--- src/rtl/uart_rx_peripheral_if.sv ---
// Load-side handshake between the receive FIFO and the core.
// The peripheral owns the FIFO status and head byte; the core owns the pop strobe.
interface uart_rx_peripheral_if;
  logic       i_uart_rx_rden;
  logic [7:0] o_uart_rx_pdata;
  logic       o_uart_fifo_empty;
  logic       o_uart_fifo_full;

  modport master (
    output i_uart_rx_rden,
    input  o_uart_rx_pdata, o_uart_fifo_empty, o_uart_fifo_full
  );

  modport slave (
    input  i_uart_rx_rden,
    output o_uart_rx_pdata, o_uart_fifo_empty, o_uart_fifo_full
  );
endinterface

--- src/rtl/uart_rx_peripheral.sv ---
// UART receiver: 2-flop synchronizer, start/data/parity/stop framing with a
// per-frame latched bit period, and a show-ahead receive FIFO popped by the core.
module uart_rx_peripheral #(
  parameter int unsigned FIFO_DEPTH = 256
) (
  input  logic                 i_uart_clk,
  input  logic                 i_uart_rst_n,
  input  logic [19:0]          i_uart_baud_divisor,
  input  logic                 i_uart_parity_en,
  input  logic                 i_uart_parity_type,
  input  logic                 i_uart_rx_sdata,
  uart_rx_peripheral_if.slave  rx_if,
  output logic                 o_uart_rx_busy,
  output logic                 o_uart_parity_error,
  output logic                 o_uart_frame_error,
  output logic                 o_uart_overrun
);
  localparam int unsigned AW = $clog2(FIFO_DEPTH);

  typedef enum logic [2:0] {S_IDLE, S_START, S_DATA, S_PARITY, S_STOP} state_e;

  // synchronizer and edge history; idle line is high, so reset to 1
  logic sync1_q, rx_s_q, rx_prev_q;
  logic rx_fall;

  state_e      state_q, state_d;
  logic [19:0] cnt_q, cnt_d;
  logic [19:0] div_q, div_d;
  logic [2:0]  bitn_q, bitn_d;
  logic [7:0]  shreg_q, shreg_d;
  logic        par_en_q, par_en_d;
  logic        par_type_q, par_type_d;
  logic        par_bad_q, par_bad_d;
  logic        perr_q, perr_d;
  logic        ferr_q, ferr_d;
  logic        ovr_q, ovr_d;

  logic [AW:0] wptr_q, wptr_d;
  logic [AW:0] rptr_q, rptr_d;
  logic [7:0]  mem_q [FIFO_DEPTH];
  logic        push, pop, fifo_full, fifo_empty;

  assign rx_fall = rx_prev_q & ~rx_s_q;

  // two-flop synchronizer plus one delayed copy for falling-edge detection
  always_ff @(posedge i_uart_clk or negedge i_uart_rst_n) begin
    if (!i_uart_rst_n) begin
      sync1_q   <= 1'b1;
      rx_s_q    <= 1'b1;
      rx_prev_q <= 1'b1;
    end else begin
      sync1_q   <= i_uart_rx_sdata;
      rx_s_q    <= sync1_q;
      rx_prev_q <= rx_s_q;
    end
  end

  // frame FSM: counter runs D-1..0 per bit, first load is half a bit to hit mid-bit
  always_comb begin
    state_d    = state_q;
    cnt_d      = cnt_q;
    div_d      = div_q;
    bitn_d     = bitn_q;
    shreg_d    = shreg_q;
    par_en_d   = par_en_q;
    par_type_d = par_type_q;
    par_bad_d  = par_bad_q;
    perr_d     = 1'b0;
    ferr_d     = 1'b0;
    ovr_d      = 1'b0;
    push       = 1'b0;
    unique case (state_q)
      S_IDLE: begin
        if (rx_fall) begin
          div_d      = i_uart_baud_divisor;
          par_en_d   = i_uart_parity_en;
          par_type_d = i_uart_parity_type;
          par_bad_d  = 1'b0;
          cnt_d      = (i_uart_baud_divisor >> 1) - 20'd1;
          state_d    = S_START;
        end
      end
      S_START: begin
        if (cnt_q == 20'd0) begin
          if (rx_s_q) begin
            state_d = S_IDLE;             // glitch, not a real start bit
          end else begin
            cnt_d   = div_q - 20'd1;
            bitn_d  = 3'd0;
            state_d = S_DATA;
          end
        end else begin
          cnt_d = cnt_q - 20'd1;
        end
      end
      S_DATA: begin
        if (cnt_q == 20'd0) begin
          shreg_d = {rx_s_q, shreg_q[7:1]};   // LSB first
          cnt_d   = div_q - 20'd1;
          bitn_d  = bitn_q + 3'd1;
          if (bitn_q == 3'd7) state_d = par_en_q ? S_PARITY : S_STOP;
        end else begin
          cnt_d = cnt_q - 20'd1;
        end
      end
      S_PARITY: begin
        if (cnt_q == 20'd0) begin
          par_bad_d = ((^shreg_q) ^ rx_s_q) != par_type_q;
          cnt_d     = div_q - 20'd1;
          state_d   = S_STOP;
        end else begin
          cnt_d = cnt_q - 20'd1;
        end
      end
      S_STOP: begin
        if (cnt_q == 20'd0) begin
          // leave mid-stop-bit so the next start edge is caught back-to-back
          state_d = S_IDLE;
          if (!rx_s_q)        ferr_d = 1'b1;
          else if (par_bad_q) perr_d = 1'b1;
          else if (fifo_full) ovr_d  = 1'b1;
          else                push   = 1'b1;
        end else begin
          cnt_d = cnt_q - 20'd1;
        end
      end
      default: state_d = S_IDLE;
    endcase
  end

  // frame state and registered error pulses
  always_ff @(posedge i_uart_clk or negedge i_uart_rst_n) begin
    if (!i_uart_rst_n) begin
      state_q    <= S_IDLE;
      cnt_q      <= '0;
      div_q      <= '0;
      bitn_q     <= '0;
      shreg_q    <= '0;
      par_en_q   <= 1'b0;
      par_type_q <= 1'b0;
      par_bad_q  <= 1'b0;
      perr_q     <= 1'b0;
      ferr_q     <= 1'b0;
      ovr_q      <= 1'b0;
    end else begin
      state_q    <= state_d;
      cnt_q      <= cnt_d;
      div_q      <= div_d;
      bitn_q     <= bitn_d;
      shreg_q    <= shreg_d;
      par_en_q   <= par_en_d;
      par_type_q <= par_type_d;
      par_bad_q  <= par_bad_d;
      perr_q     <= perr_d;
      ferr_q     <= ferr_d;
      ovr_q      <= ovr_d;
    end
  end

  // FIFO pointers carry one extra wrap bit to tell full from empty
  assign fifo_empty = (wptr_q == rptr_q);
  assign fifo_full  = (wptr_q[AW] != rptr_q[AW]) && (wptr_q[AW-1:0] == rptr_q[AW-1:0]);
  assign pop        = rx_if.i_uart_rx_rden & ~fifo_empty;

  // pointer advance; push is already gated by the pre-pop full flag
  always_comb begin
    wptr_d = wptr_q + (AW+1)'(push);
    rptr_d = rptr_q + (AW+1)'(pop);
  end

  // FIFO pointer registers
  always_ff @(posedge i_uart_clk or negedge i_uart_rst_n) begin
    if (!i_uart_rst_n) begin
      wptr_q <= '0;
      rptr_q <= '0;
    end else begin
      wptr_q <= wptr_d;
      rptr_q <= rptr_d;
    end
  end

  // storage needs no reset: the head is masked to zero while empty
  always_ff @(posedge i_uart_clk) begin
    if (push) mem_q[wptr_q[AW-1:0]] <= shreg_q;
  end

  assign rx_if.o_uart_rx_pdata   = fifo_empty ? 8'h00 : mem_q[rptr_q[AW-1:0]];
  assign rx_if.o_uart_fifo_empty = fifo_empty;
  assign rx_if.o_uart_fifo_full  = fifo_full;
  assign o_uart_rx_busy          = (state_q != S_IDLE);
  assign o_uart_parity_error     = perr_q;
  assign o_uart_frame_error      = ferr_q;
  assign o_uart_overrun          = ovr_q;
endmodule
--- src/flat_wrapper.sv ---
// flat-port wrapper written by rule: the top's interface ports become plain ports
module uart_rx_peripheral_flat 
#(
  parameter int unsigned FIFO_DEPTH = 256
)
  (i_uart_clk, i_uart_rst_n, i_uart_baud_divisor, i_uart_parity_en, i_uart_parity_type, i_uart_rx_sdata, o_uart_rx_busy, o_uart_parity_error, o_uart_frame_error, o_uart_overrun, rx_if_i_uart_rx_rden, rx_if_o_uart_rx_pdata, rx_if_o_uart_fifo_empty, rx_if_o_uart_fifo_full);
  uart_rx_peripheral_if rx_if_i ();
  input  logic i_uart_clk;
  input  logic i_uart_rst_n;
  input  logic [19:0] i_uart_baud_divisor;
  input  logic i_uart_parity_en;
  input  logic i_uart_parity_type;
  input  logic i_uart_rx_sdata;
  output logic o_uart_rx_busy;
  output logic o_uart_parity_error;
  output logic o_uart_frame_error;
  output logic o_uart_overrun;
  input wire logic [$bits(rx_if_i.i_uart_rx_rden)-1:0] rx_if_i_uart_rx_rden;
  output wire logic [$bits(rx_if_i.o_uart_rx_pdata)-1:0] rx_if_o_uart_rx_pdata;
  output wire logic [$bits(rx_if_i.o_uart_fifo_empty)-1:0] rx_if_o_uart_fifo_empty;
  output wire logic [$bits(rx_if_i.o_uart_fifo_full)-1:0] rx_if_o_uart_fifo_full;
  assign rx_if_i.i_uart_rx_rden = rx_if_i_uart_rx_rden;
  assign rx_if_o_uart_rx_pdata = rx_if_i.o_uart_rx_pdata;
  assign rx_if_o_uart_fifo_empty = rx_if_i.o_uart_fifo_empty;
  assign rx_if_o_uart_fifo_full = rx_if_i.o_uart_fifo_full;
  uart_rx_peripheral #(.FIFO_DEPTH(FIFO_DEPTH)) u_core (.i_uart_clk(i_uart_clk), .i_uart_rst_n(i_uart_rst_n), .i_uart_baud_divisor(i_uart_baud_divisor), .i_uart_parity_en(i_uart_parity_en), .i_uart_parity_type(i_uart_parity_type), .i_uart_rx_sdata(i_uart_rx_sdata), .rx_if(rx_if_i), .o_uart_rx_busy(o_uart_rx_busy), .o_uart_parity_error(o_uart_parity_error), .o_uart_frame_error(o_uart_frame_error), .o_uart_overrun(o_uart_overrun));
endmodule
--- config.mk ---
export PLATFORM = asap7
export DESIGN_NAME = uart_rx_peripheral_flat
export DESIGN_NICKNAME = d
export VERILOG_FILES = /design/src/rtl/uart_rx_peripheral_if.sv /design/src/rtl/uart_rx_peripheral.sv /design/src/flat_wrapper.sv
export SDC_FILE = /design/constraint.sdc
export NUM_CORES = 2
export LEC_CHECK = 0
export BUFFER_PORTS_ARGS = -buffer_cell BUFx2_ASAP7_75t_R
export CAP_MARGIN = 5
export CORE_ASPECT_RATIO = 0.5
export CORE_MARGIN = 2.5
export CORE_UTILIZATION = 35
export CORNER = BC
export DETAILED_ROUTE_END_ITERATION = 16
export PLACE_DENSITY = 0.61
export SETUP_SLACK_MARGIN = 20.0
export SYNTH_ARGS = -nofsm -noshare
export SYNTH_HDL_FRONTEND = slang
export SYNTH_SLANG_ARGS = --single-unit
--- constraint.sdc ---
# times in ps, capacitances in fF
create_clock -name i_uart_clk -period 530 [get_ports i_uart_clk]
set_input_delay 79.5 -clock i_uart_clk [delete_from_list [all_inputs] [get_ports i_uart_clk]]
set_output_delay 79.5 -clock i_uart_clk [all_outputs]
set_load 10 [all_outputs]
--- asap7_excerpts/config.mk ---
# Excerpt of asap7/config.mk
# The design's config.mk overrides what is set with ?=.
export DONT_USE_CELLS          = *x1p*_ASAP7* *xp*_ASAP7*
export DONT_USE_CELLS          += SDF* ICG*
export IO_PLACER_H             ?= M4
export IO_PLACER_V             ?= M5
export PLACE_DENSITY ?= 0.60
export MIN_ROUTING_LAYER       ?= M2
export MIN_CLK_ROUTING_LAYER   ?= M4
export MAX_ROUTING_LAYER       ?= M7
--- asap7_excerpts/tech.lef ---
# Excerpt of asap7/lef/asap7_tech_1x_201209.lef
LAYER M1
  TYPE ROUTING ;
  DIRECTION VERTICAL ;
  PITCH 0.036 ;
  WIDTH 0.018 ;
END M1
LAYER M2
  TYPE ROUTING ;
  DIRECTION HORIZONTAL ;
  WIDTH 0.018 ;
  PITCH 0.045 0.036 ;
END M2
LAYER M3
  TYPE ROUTING ;
  DIRECTION VERTICAL ;
  PITCH 0.036 ;
  WIDTH 0.018 ;
END M3
LAYER M4
  TYPE ROUTING ;
  DIRECTION HORIZONTAL ;
  PITCH 0.048 ;
  WIDTH 0.024 ;
END M4
LAYER M5
  TYPE ROUTING ;
  DIRECTION VERTICAL ;
  PITCH 0.048 ;
  WIDTH 0.024 ;
END M5
LAYER M6
  TYPE ROUTING ;
  DIRECTION HORIZONTAL ;
  PITCH 0.064 ;
  WIDTH 0.032 ;
END M6
LAYER M7
  TYPE ROUTING ;
  DIRECTION VERTICAL ;
  PITCH 0.064 ;
  WIDTH 0.032 ;
  TYPE ROUTING ;
  DIRECTION VERTICAL ;
END M7
# Excerpt of asap7/lef/asap7sc7p5t_28_R_1x_220121a.lef
SITE asap7sc7p5t
  CLASS CORE ;
  SIZE 0.054 BY 0.270 ;
END asap7sc7p5t
--- asap7_excerpts/setRC.tcl ---
# Excerpt of asap7/setRC.tcl
# kohm/um and fF/um, for estimates until the routed wires are extracted.
set_layer_rc -layer M2 -resistance 4.62311E-02 -capacitance 1.84542E-01
set_layer_rc -layer M3 -resistance 3.63251E-02 -capacitance 1.53955E-01
set_layer_rc -layer M4 -resistance 2.03083E-02 -capacitance 1.89434E-01
set_layer_rc -layer M5 -resistance 1.93005E-02 -capacitance 1.71593E-01
set_layer_rc -layer M6 -resistance 1.18619E-02 -capacitance 1.76146E-01
set_layer_rc -layer M7 -resistance 1.25311E-02 -capacitance 1.47030E-01
set_wire_rc -signal -resistance 3.23151E-02 -capacitance 1.73323E-01
set_wire_rc -clock -resistance 5.13971E-02 -capacitance 1.44549E-01
--- asap7_excerpts/cells.lib ---
/* Parts of the Liberty data used for synthesis and timing (excerpt, values as in the source). It
   holds, for a selection of cell families, the type with the most total area after synthesis. Some
   cells of the worst setup path after layout are included. Delay tables are given for some arcs of
   that path. Where several tables fit an arc's edges, the slowest sets its delay; tables that set
   no delay on this path are left out. Further tables are examples, with their first few index
   points only. Units and nominal conditions, the same in each file, are given once. Everything else
   is left out. */
/* asap7/lib/NLDM/asap7sc7p5t_AO_RVT_FF_nldm_211120.lib.gz */
library (asap7sc7p5t_AO_RVT_FF_nldm_211120) {
  delay_model : table_lookup;
  capacitive_load_unit (1,ff);
  leakage_power_unit : "1pW";
  time_unit : "1ps";
  voltage_unit : "1V";
  nom_temperature : 0;
  nom_voltage : 0.77;
  operating_conditions (PVT_0P77V_0C) {
    process : 1;
    temperature : 0;
    voltage : 0.77;
  }
  lu_table_template (delay_template_7x7_x1) {
    variable_1 : input_net_transition;
    variable_2 : total_output_net_capacitance;
  }
  power_lut_template (power_template_7x7_x1) {
    variable_1 : input_transition_time;
    variable_2 : total_output_net_capacitance;
  }
  cell (AOI211x1_ASAP7_75t_R) {
    area : 0.17496;
    pin (Y) {
      direction : output;
      function : "(!A1 * !B * !C) + (!A2 * !B * !C)";
      timing () {
        related_pin : "B";
        timing_sense : negative_unate;
        timing_type : combinational;
        when : "(!A1 * A2 * !C)";
        cell_rise (delay_template_7x7_x1) {
          index_1 ("5, 10, 20, 40, 80, 160, 320");
          index_2 ("0.72, 1.44, 2.88, 5.76, 11.52, 23.04, 46.08");
          values ( \
            "9.34377, 12.1395, 17.6404, 28.5354, 50.2681, 93.6737, 180.503", \
            "10.4852, 13.2972, 18.8207, 29.7336, 51.4898, 94.9293, 181.749", \
            "12.3582, 15.5187, 21.1629, 32.1186, 53.8118, 97.3441, 184.162", \
            "15.0348, 18.7888, 25.3818, 36.9332, 58.7543, 102.183, 188.991", \
            "18.7279, 23.4425, 31.3286, 45.1184, 68.4211, 111.756, 198.486", \
            "24.017, 29.9978, 40.1711, 57.068, 84.7081, 131.072, 218.229", \
            "31.5209, 39.2544, 52.1239, 73.6015, 108.132, 162.845, 256.548" \
          );
        }
      }
    }
    pin (A1) {
      direction : input;
      capacitance : 0.91577;
    }
    pin (A2) {
      direction : input;
      capacitance : 0.997;
    }
    pin (B) {
      direction : input;
      capacitance : 0.975073;
    }
    pin (C) {
      direction : input;
      capacitance : 1.05968;
    }
  }
  cell (AOI21x1_ASAP7_75t_R) {
    area : 0.11664;
    leakage_power () {
      value : 80.7926;
    }
    pin (Y) {
      direction : output;
      function : "(!A1 * !B) + (!A2 * !B)";
      internal_power () {
        related_pin : "B";
        when : "(!A1 * !A2)";
        rise_power (power_template_7x7_x1) {
          index_1 ("5, 10");
          index_2 ("0.36, 0.72");
          values ( \
            "0.3248, 0.329582", \
            "0.319334, 0.321987" \
          );
        }
      }
    }
    pin (A1) {
      direction : input;
      capacitance : 1.23979;
    }
    pin (A2) {
      direction : input;
      capacitance : 1.08977;
    }
    pin (B) {
      direction : input;
      capacitance : 1.24162;
    }
  }
}
/* asap7/lib/NLDM/asap7sc7p5t_INVBUF_RVT_FF_nldm_220122.lib.gz */
library (asap7sc7p5t_INVBUF_RVT_FF_nldm_211120) {
  lu_table_template (delay_template_7x7_x1) {
    variable_1 : input_net_transition;
    variable_2 : total_output_net_capacitance;
  }
  cell (BUFx2_ASAP7_75t_R) {
    area : 0.0729;
    leakage_power () {
      value : 86.9786;
    }
    pin (Y) {
      direction : output;
      function : "A";
    }
    pin (A) {
      direction : input;
      capacitance : 0.577042;
    }
  }
  cell (BUFx3_ASAP7_75t_R) {
    area : 0.08748;
    pin (Y) {
      direction : output;
      function : "A";
      timing () {
        related_pin : "A";
        timing_sense : positive_unate;
        timing_type : combinational;
        cell_fall (delay_template_7x7_x1) {
          index_1 ("5, 10, 20, 40, 80, 160, 320");
          index_2 ("1.44, 2.88, 5.76, 11.52, 23.04, 46.08, 92.16");
          values ( \
            "12.1753, 13.7857, 16.5021, 21.2998, 30.376, 48.2728, 83.9723", \
            "13.7892, 15.4008, 18.1104, 22.91, 31.9999, 49.9048, 85.5989", \
            "16.8735, 18.4813, 21.196, 26.0084, 35.091, 52.977, 88.6855", \
            "21.4569, 23.1935, 26.0286, 30.9357, 40.0614, 57.9568, 93.6266", \
            "27.9178, 29.7985, 32.795, 37.8172, 47.0131, 64.9496, 100.498", \
            "36.7644, 38.8452, 42.1467, 47.4446, 56.6964, 74.5096, 110.114", \
            "49.6091, 51.953, 55.6697, 61.3955, 71.0156, 88.8578, 124.479" \
          );
        }
      }
    }
    pin (A) {
      direction : input;
      capacitance : 0.693513;
    }
  }
}
/* asap7/lib/NLDM/asap7sc7p5t_OA_RVT_FF_nldm_211120.lib.gz */
library (asap7sc7p5t_OA_RVT_FF_nldm_211120) {
  lu_table_template (delay_template_7x7_x1) {
    variable_1 : input_net_transition;
    variable_2 : total_output_net_capacitance;
  }
  cell (OA221x2_ASAP7_75t_R) {
    area : 0.23328;
    pin (Y) {
      direction : output;
      function : "(A1 * B1 * C) + (A1 * B2 * C) + (A2 * B1 * C) + (A2 * B2 * C)";
      timing () {
        related_pin : "A1";
        timing_sense : positive_unate;
        timing_type : combinational;
        when : "(!A2 * B1 * !B2 * C)";
        cell_rise (delay_template_7x7_x1) {
          index_1 ("5, 10, 20, 40, 80, 160, 320");
          index_2 ("1.44, 2.88, 5.76, 11.52, 23.04, 46.08, 92.16");
          values ( \
            "16.4414, 19.0417, 23.4649, 31.4525, 46.7864, 77.1741, 137.834", \
            "17.275, 19.8735, 24.3017, 32.2923, 47.6284, 78.0205, 138.683", \
            "18.6391, 21.2394, 25.6786, 33.6797, 49.0081, 79.402, 140.063", \
            "20.5086, 23.1838, 27.6552, 35.7315, 51.1151, 81.5179, 142.181", \
            "22.9626, 25.7231, 30.2748, 38.4082, 53.8297, 84.3323, 144.967", \
            "25.4775, 28.3573, 33.0646, 41.3325, 56.8033, 87.2973, 148.16", \
            "26.0027, 29.3022, 34.4362, 42.9772, 58.6701, 89.2684, 150.135" \
          );
        }
      }
    }
    pin (A1) {
      direction : input;
      capacitance : 0.961795;
    }
    pin (A2) {
      direction : input;
      capacitance : 1.02501;
    }
    pin (B1) {
      direction : input;
      capacitance : 0.942725;
    }
    pin (B2) {
      direction : input;
      capacitance : 1.00898;
    }
    pin (C) {
      direction : input;
      capacitance : 0.985599;
    }
  }
}
/* asap7/lib/NLDM/asap7sc7p5t_SIMPLE_RVT_FF_nldm_211120.lib.gz */
library (asap7sc7p5t_SIMPLE_RVT_FF_nldm_250407) {
  cell (AND2x2_ASAP7_75t_R) {
    area : 0.08748;
    cell_leakage_power : 91.3895;
    leakage_power () {
      value : 91.3895;
    }
    pin (Y) {
      direction : output;
      function : "(A * B)";
    }
    pin (A) {
      direction : input;
      capacitance : 0.565527;
    }
    pin (B) {
      direction : input;
      capacitance : 0.577011;
    }
  }
  cell (OR2x2_ASAP7_75t_R) {
    area : 0.08748;
    cell_leakage_power : 106.799;
    leakage_power () {
      value : 106.799;
    }
    pin (Y) {
      direction : output;
      function : "(A) + (B)";
    }
    pin (A) {
      direction : input;
      capacitance : 0.574119;
    }
    pin (B) {
      direction : input;
      capacitance : 0.572042;
    }
  }
}
/* asap7/lib/NLDM/asap7sc7p5t_SEQ_RVT_FF_nldm_220123.lib */
library (asap7sc7p5t_SEQ_RVT_FF_nldm_220123) {
  power_lut_template (passive_power_template_7x1) {
    variable_1 : input_transition_time;
  }
  cell (DFFHQNx1_ASAP7_75t_R) {
    area : 0.2916;
    leakage_power () {
      value : 150.698;
    }
    pin (QN) {
      direction : output;
      function : "IQN";
    }
    pin (CLK) {
      direction : input;
      capacitance : 0.52201;
      internal_power () {
        when : "(!D * !QN)";
        fall_power (passive_power_template_7x1) {
          index_1 ("5, 10, 20");
          values ( \
            "0.729938, 0.724046, 0.718802" \
          );
        }
      }
    }
    pin (D) {
      direction : input;
      capacitance : 0.62135;
    }
    ff (IQN,IQNN) {
      clocked_on : "CLK";
      next_state : "!D";
    }
  }
}
; The excerpt's cells in the synthesized netlist
[synth_cells_by_type]
columns = cell, n, total_area_um2
row1 = DFFHQNx1, 2048, 597.197
row2 = AOI21x1, 2073, 241.795
row3 = AND2x2, 1837, 160.701
row4 = BUFx2, 924, 67.360
row5 = OR2x2, 587, 51.351
row6 = AOI211x1, 257, 44.965
row7 = OA221x2, 62, 14.463
row8 = BUFx3, 37, 3.237
row9 = other types (38), 3232, 354.279
row10 = all cells, 11057, 1535.347

; Cell delays on the worst setup path of the routed design
; Loads are pin plus wire capacitance. Wire resistance can move a delay away from a plain table lookup.
[layout_launch]
path_kind = reg-to-output
launch_clock_arrival_ps = 100.1
[layout_path_arcs]
columns = cell, pins, edges, wire_delay_in_ps, input_transition_ps, load_cap_fF, cell_delay_ps
row1 = DFFASRHQNx1, CLK->QN, rise->fall, 0.0, 16.8, 2.13, 46.8
row2 = BUFx6f, A->Y, fall->fall, 0.2, 23.4, 9.87, 20.5
row3 = BUFx3, A->Y, fall->fall, 0.7, 13.1, 2.91, 16.2
row4 = BUFx16f, A->Y, fall->fall, 0.3, 8.6, 59.12, 17.3
row5 = OA211x2, C->Y, fall->fall, 40.2, 127.2, 1.39, 61.3
row6 = AOI211x1, B->Y, fall->rise, 0.2, 14.4, 1.91, 16.0
row7 = OA221x2, A1->Y, rise->rise, 0.3, 39.7, 2.73, 22.5
row8 = AO21x1, B->Y, rise->rise, 1.0, 14.0, 2.59, 17.7
row9 = OA222x2, B1->Y, rise->rise, 0.7, 20.8, 2.60, 30.2
row10 = AO22x2, B2->Y, rise->rise, 0.8, 17.9, 3.54, 22.8
row11 = BUFx6f, A->Y, rise->rise, 1.1, 16.8, 10.32, 17.9
[layout_capture]
arrival_time_ps = 436.0
required_ps = 450.5
setup_slack_ps = 14.5

==> impl_results.md <==
- Fill cell count: about 19000
- DR DRC count: 0
- Crit-path cells: BUFx6f -> BUFx3 -> BUFx16f -> OA211x2 -> AOI211x1 -> OA221x2 -> AO21x1 -> OA222x2 -> AO22x2 -> BUFx6f
- Placed Area: 1510 um2
- First-pass GRT wire length: 62900 um
- Wire length per cell: 3.98 um
- Pin count of the biggest net entering global routing: 83
- Outcome: finished clean
- H-tree levels: 3
- RSZ-0062 raised after global routing: true
- Count of input and output buffers: 39
- Synth Flop Type: DFFHQNx1
- Worst slew margin: 9.24%
- Site Rows: 172
- CP endpoint kind: output pin
- Worst-margin pin slew: 290 ps
- Largest cells by area after synthesis: DFFHQNx1 (39%), AOI21x1 (16%), AND2x2 (10%), BUFx2 (4.4%), AND3x1 (4.3%)
- Cts bufs inserted: about 100
- GP Congestion: 0.592
- CTS root buf: BUFx24
- Gr usage total: between 10% and 20%
- Unique masters post-synth: 46
- Worst path most repeated cell: BUFx6f
- Pleak: 1.14 uW
- Startpoint types: register
- Layout area overhead: 4.70%
- WS Path Type: reg2out
- # diodes: 0
- Worst-path clk slew: 17 ps
- Total wire length: 45500 um
- Final hold violations: 0
- Syn Std Cell Area: between 1500 and 2000 um2
- Final number of max-transition violations: 0
- TritonCTS Sinks: 2129
- Hold WC Path Type: in2reg
- Hpwl dp: 28300 um
- Mapped Cells: approximately 11000
- Share of cells above drive strength 1: 35.6%
- Initial DRC Count: between 2000 and 3000
- Clock Latency Late Sink: 101 ps
- Die Height: 51.8 um
- Post-synthesis area per instance: between 0.1 and 0.15 um2
- Bufs on Longest Clock Path: 3
- Yosys top cell area share: 38.9%
- CP max stage delay: 61 ps
- 1st-pass router iterations: 5
- Seq cells post-synth: 2129
- Via count: roughly 110k
- Routed Antenna Nets: 0
- Final setup fails: 0
- Worst vdd ir: between 0.01 and 0.015 V
- Worst Slack Setup Final: 14.5 ps
- CP bufs+invs: 4
- Critical path's slowest cell: OA211x2
- Final hold slack: 29.2 ps
- Core area: 4350 um2
- Worst path arrival time: 436 ps
- I/O pin count: 40
- TritonCTS clock tree: built
- Critical Path Fanout Max: 55
- Highest clock rate: 1940 MHz
- Synth Warn #: 1
- Worst slack, placed: 57.1 ps
- Maxcap violations: 0
- Delay-heaviest family, CP: compound AO/OA/AOI/OAI gates
- GRT Residual Overflow: 0
- Async set or reset register ratio after synthesis: approximately 3.8%
- Register area share after synthesis: 40.9%
- Final Cycle Share: 97.3%
- Setup TNS: 0 ps
- Tmin final: 515 ps
- Worst EP required: 451 ps
- Final Skew: between 15 and 20 ps
- Vias in the first global route: 90827
- Initial Util: around a third
- Worst R2R Setup Slack: roughly 43 ps
- Biggest area consumer among synthesized cells: DFFHQNx1
- Via density: 9.45
- Die W: 98.7 um
- Final instance area: 1610 um2
- Nets: 10762
- Die Area: 5110 um2
- Power per Cell Area: 11200 nW/um2
## area by class of cell
cell class,instances,area [um2],share of cell area [%]
timing repair buffer,498,63.6,3.96
clock buffer,166,58.2,3.62
inverter,119,5.50,0.342
multi-input combinational,7802,827,51.4
tap,605,17.6,1.10
sequential,2129,628,39.1
timing repair inverter,1,0.0875,0.00544
tie,81,3.54,0.220
clock inverter,30,4.01,0.249
## repair_timing
action | 4_1_cts | 5_1_grt
setup buffers | 41 | 22
resized for setup | 261 | 45
hold buffers | 78 | 0
setup endpoints to repair | 8 | 8
gates cloned | 42 | 8
endpoints found under the hold margin | 76 | 0
pin swaps | 50 | 43
## power breakdown
group / switching (uW) / internal, uW
registers: 136 / 6090
clock network: 2300 / 3330
logic: 3480 / 2710
total: 5920 / 12100
## metrics by stage
| step | total power (uW) | utilization [%] | std cells |
|---|---|---|---|
| after CTS | 17800 | 36.9 | 11401 |
| after global routing | 18300 | 37.0 | 11431 |
| after global placement | 11900 | 34.8 | 11043 |
| after floorplan | 10600 | - | 11137 |
| after detailed placement | 11900 | 34.8 | 11044 |
| final | 18100 | 37.0 | 11431 |
## registers in the layout, summed over array words and instances, names as in the netlist
name,flops
u_core.mem_q,2048
u_core.bitn_q,3
u_core.rx_s_q,1
u_core.cnt_q,20
u_core.wptr_q,9
u_core.sync1_q,1
u_core.par_en_q,1
u_core.rptr_q,9
u_core.div_q,20
u_core.shreg_q,8
u_core.state_q,3
u_core.rx_prev_q,1
u_core.par_bad_q,1
u_core.o_uart_frame_error,1
u_core.o_uart_parity_error,1
u_core.par_type_q,1
u_core.o_uart_overrun,1
## Yosys cell counts, types with 6 or more instances
master and n:
AND3x1 763, OA221x2 62, DFFASRHQNx1 81, AND4x1 31
AOI21x1 2073, XOR2x2 17, NOR2x1 93, AO221x1 132
OR2x2 587, OAI21x1 335, DFFHQNx1 2048, OR3x1 152
OAI22x1 24, AO22x1 12, OA33x2 60, AND2x4 10
AND2x2 1837, OR4x1 16, AO21x1 452, BUFx4f 16
BUFx6f 28, AO211x2 32, BUFx3 37, OA211x2 348
AO32x1 7, NAND2x2 26, INVx1 118, NAND2x1 326
AND5x1 6, AO33x2 35, BUFx2 924, AOI211x1 257
OA21x2 24, XNOR2x2 51, OA222x2 8, OR5x1 8
## final timing paths
| path | cells past startpoint | start | to |
|---|---|---|---|
| max | 10 | u_core.rptr_q[1] | rx_if_o_uart_rx_pdata[6] |
| min | 4 | rx_if_i_uart_rx_rden | u_core.rptr_q[0] |
| max reg2reg | 9 | u_core.state_q[2] | u_core.mem_q[116][6] |
| min reg2reg | 1 | u_core.sync1_q | u_core.rx_s_q |
| max in group asynchronous | 5 | i_uart_rst_n | u_core.rptr_q[0] |
| min in group asynchronous | 4 | i_uart_rst_n | u_core.cnt_q[12] |
## placed cells by master, fill, tap and decap left out, types with 118 or more instances in the layout
cell	netlist	routed
DFFHQNx1	2048	2048
NAND2x1	326	321
BUFx3	37	163
AO221x1	132	132
OR3x1	152	152
OR2x2	587	586
OA211x2	348	348
OAI21x1	335	335
AND2x2	1837	1831
BUFx2	924	122
AOI21x1	2073	2073
AOI211x1	257	257
BUFx24	0	118
AND3x1	763	752
AO21x1	452	444
## cell families after synthesis
family                 count (synthesis)  share of synthesized area, %
AO/OA/AOI/OAI                       3871                          30.8
XOR/XNOR                              68                         0.710
buffers and inverters               1126                          5.36
flip-flops                          2129                          40.9
other                                  1                       0.00285
AND/OR/NAND/NOR                     3862                          22.3
## layer usage
layer	routed length, um	global-route usage (%)	share of wire, %	vias up
M4	5930	3.40	13	554
M2	17600	24.8	39	62108
M7	14	0	0.031	-
M5	926	1.39	2.0	26
M6	16	0	0.035	6
M3	21000	19.7	46	7545
M1	-	-	-	37742
## worst register-to-register path: cells and delay by family (launching register included)
family          cells  stage delay [ps]
simple gates        5              297
flops               1               39
compound gates      1               18
buf+inv             3              110
No activity file was read; power rests on OpenSTA's default activity.
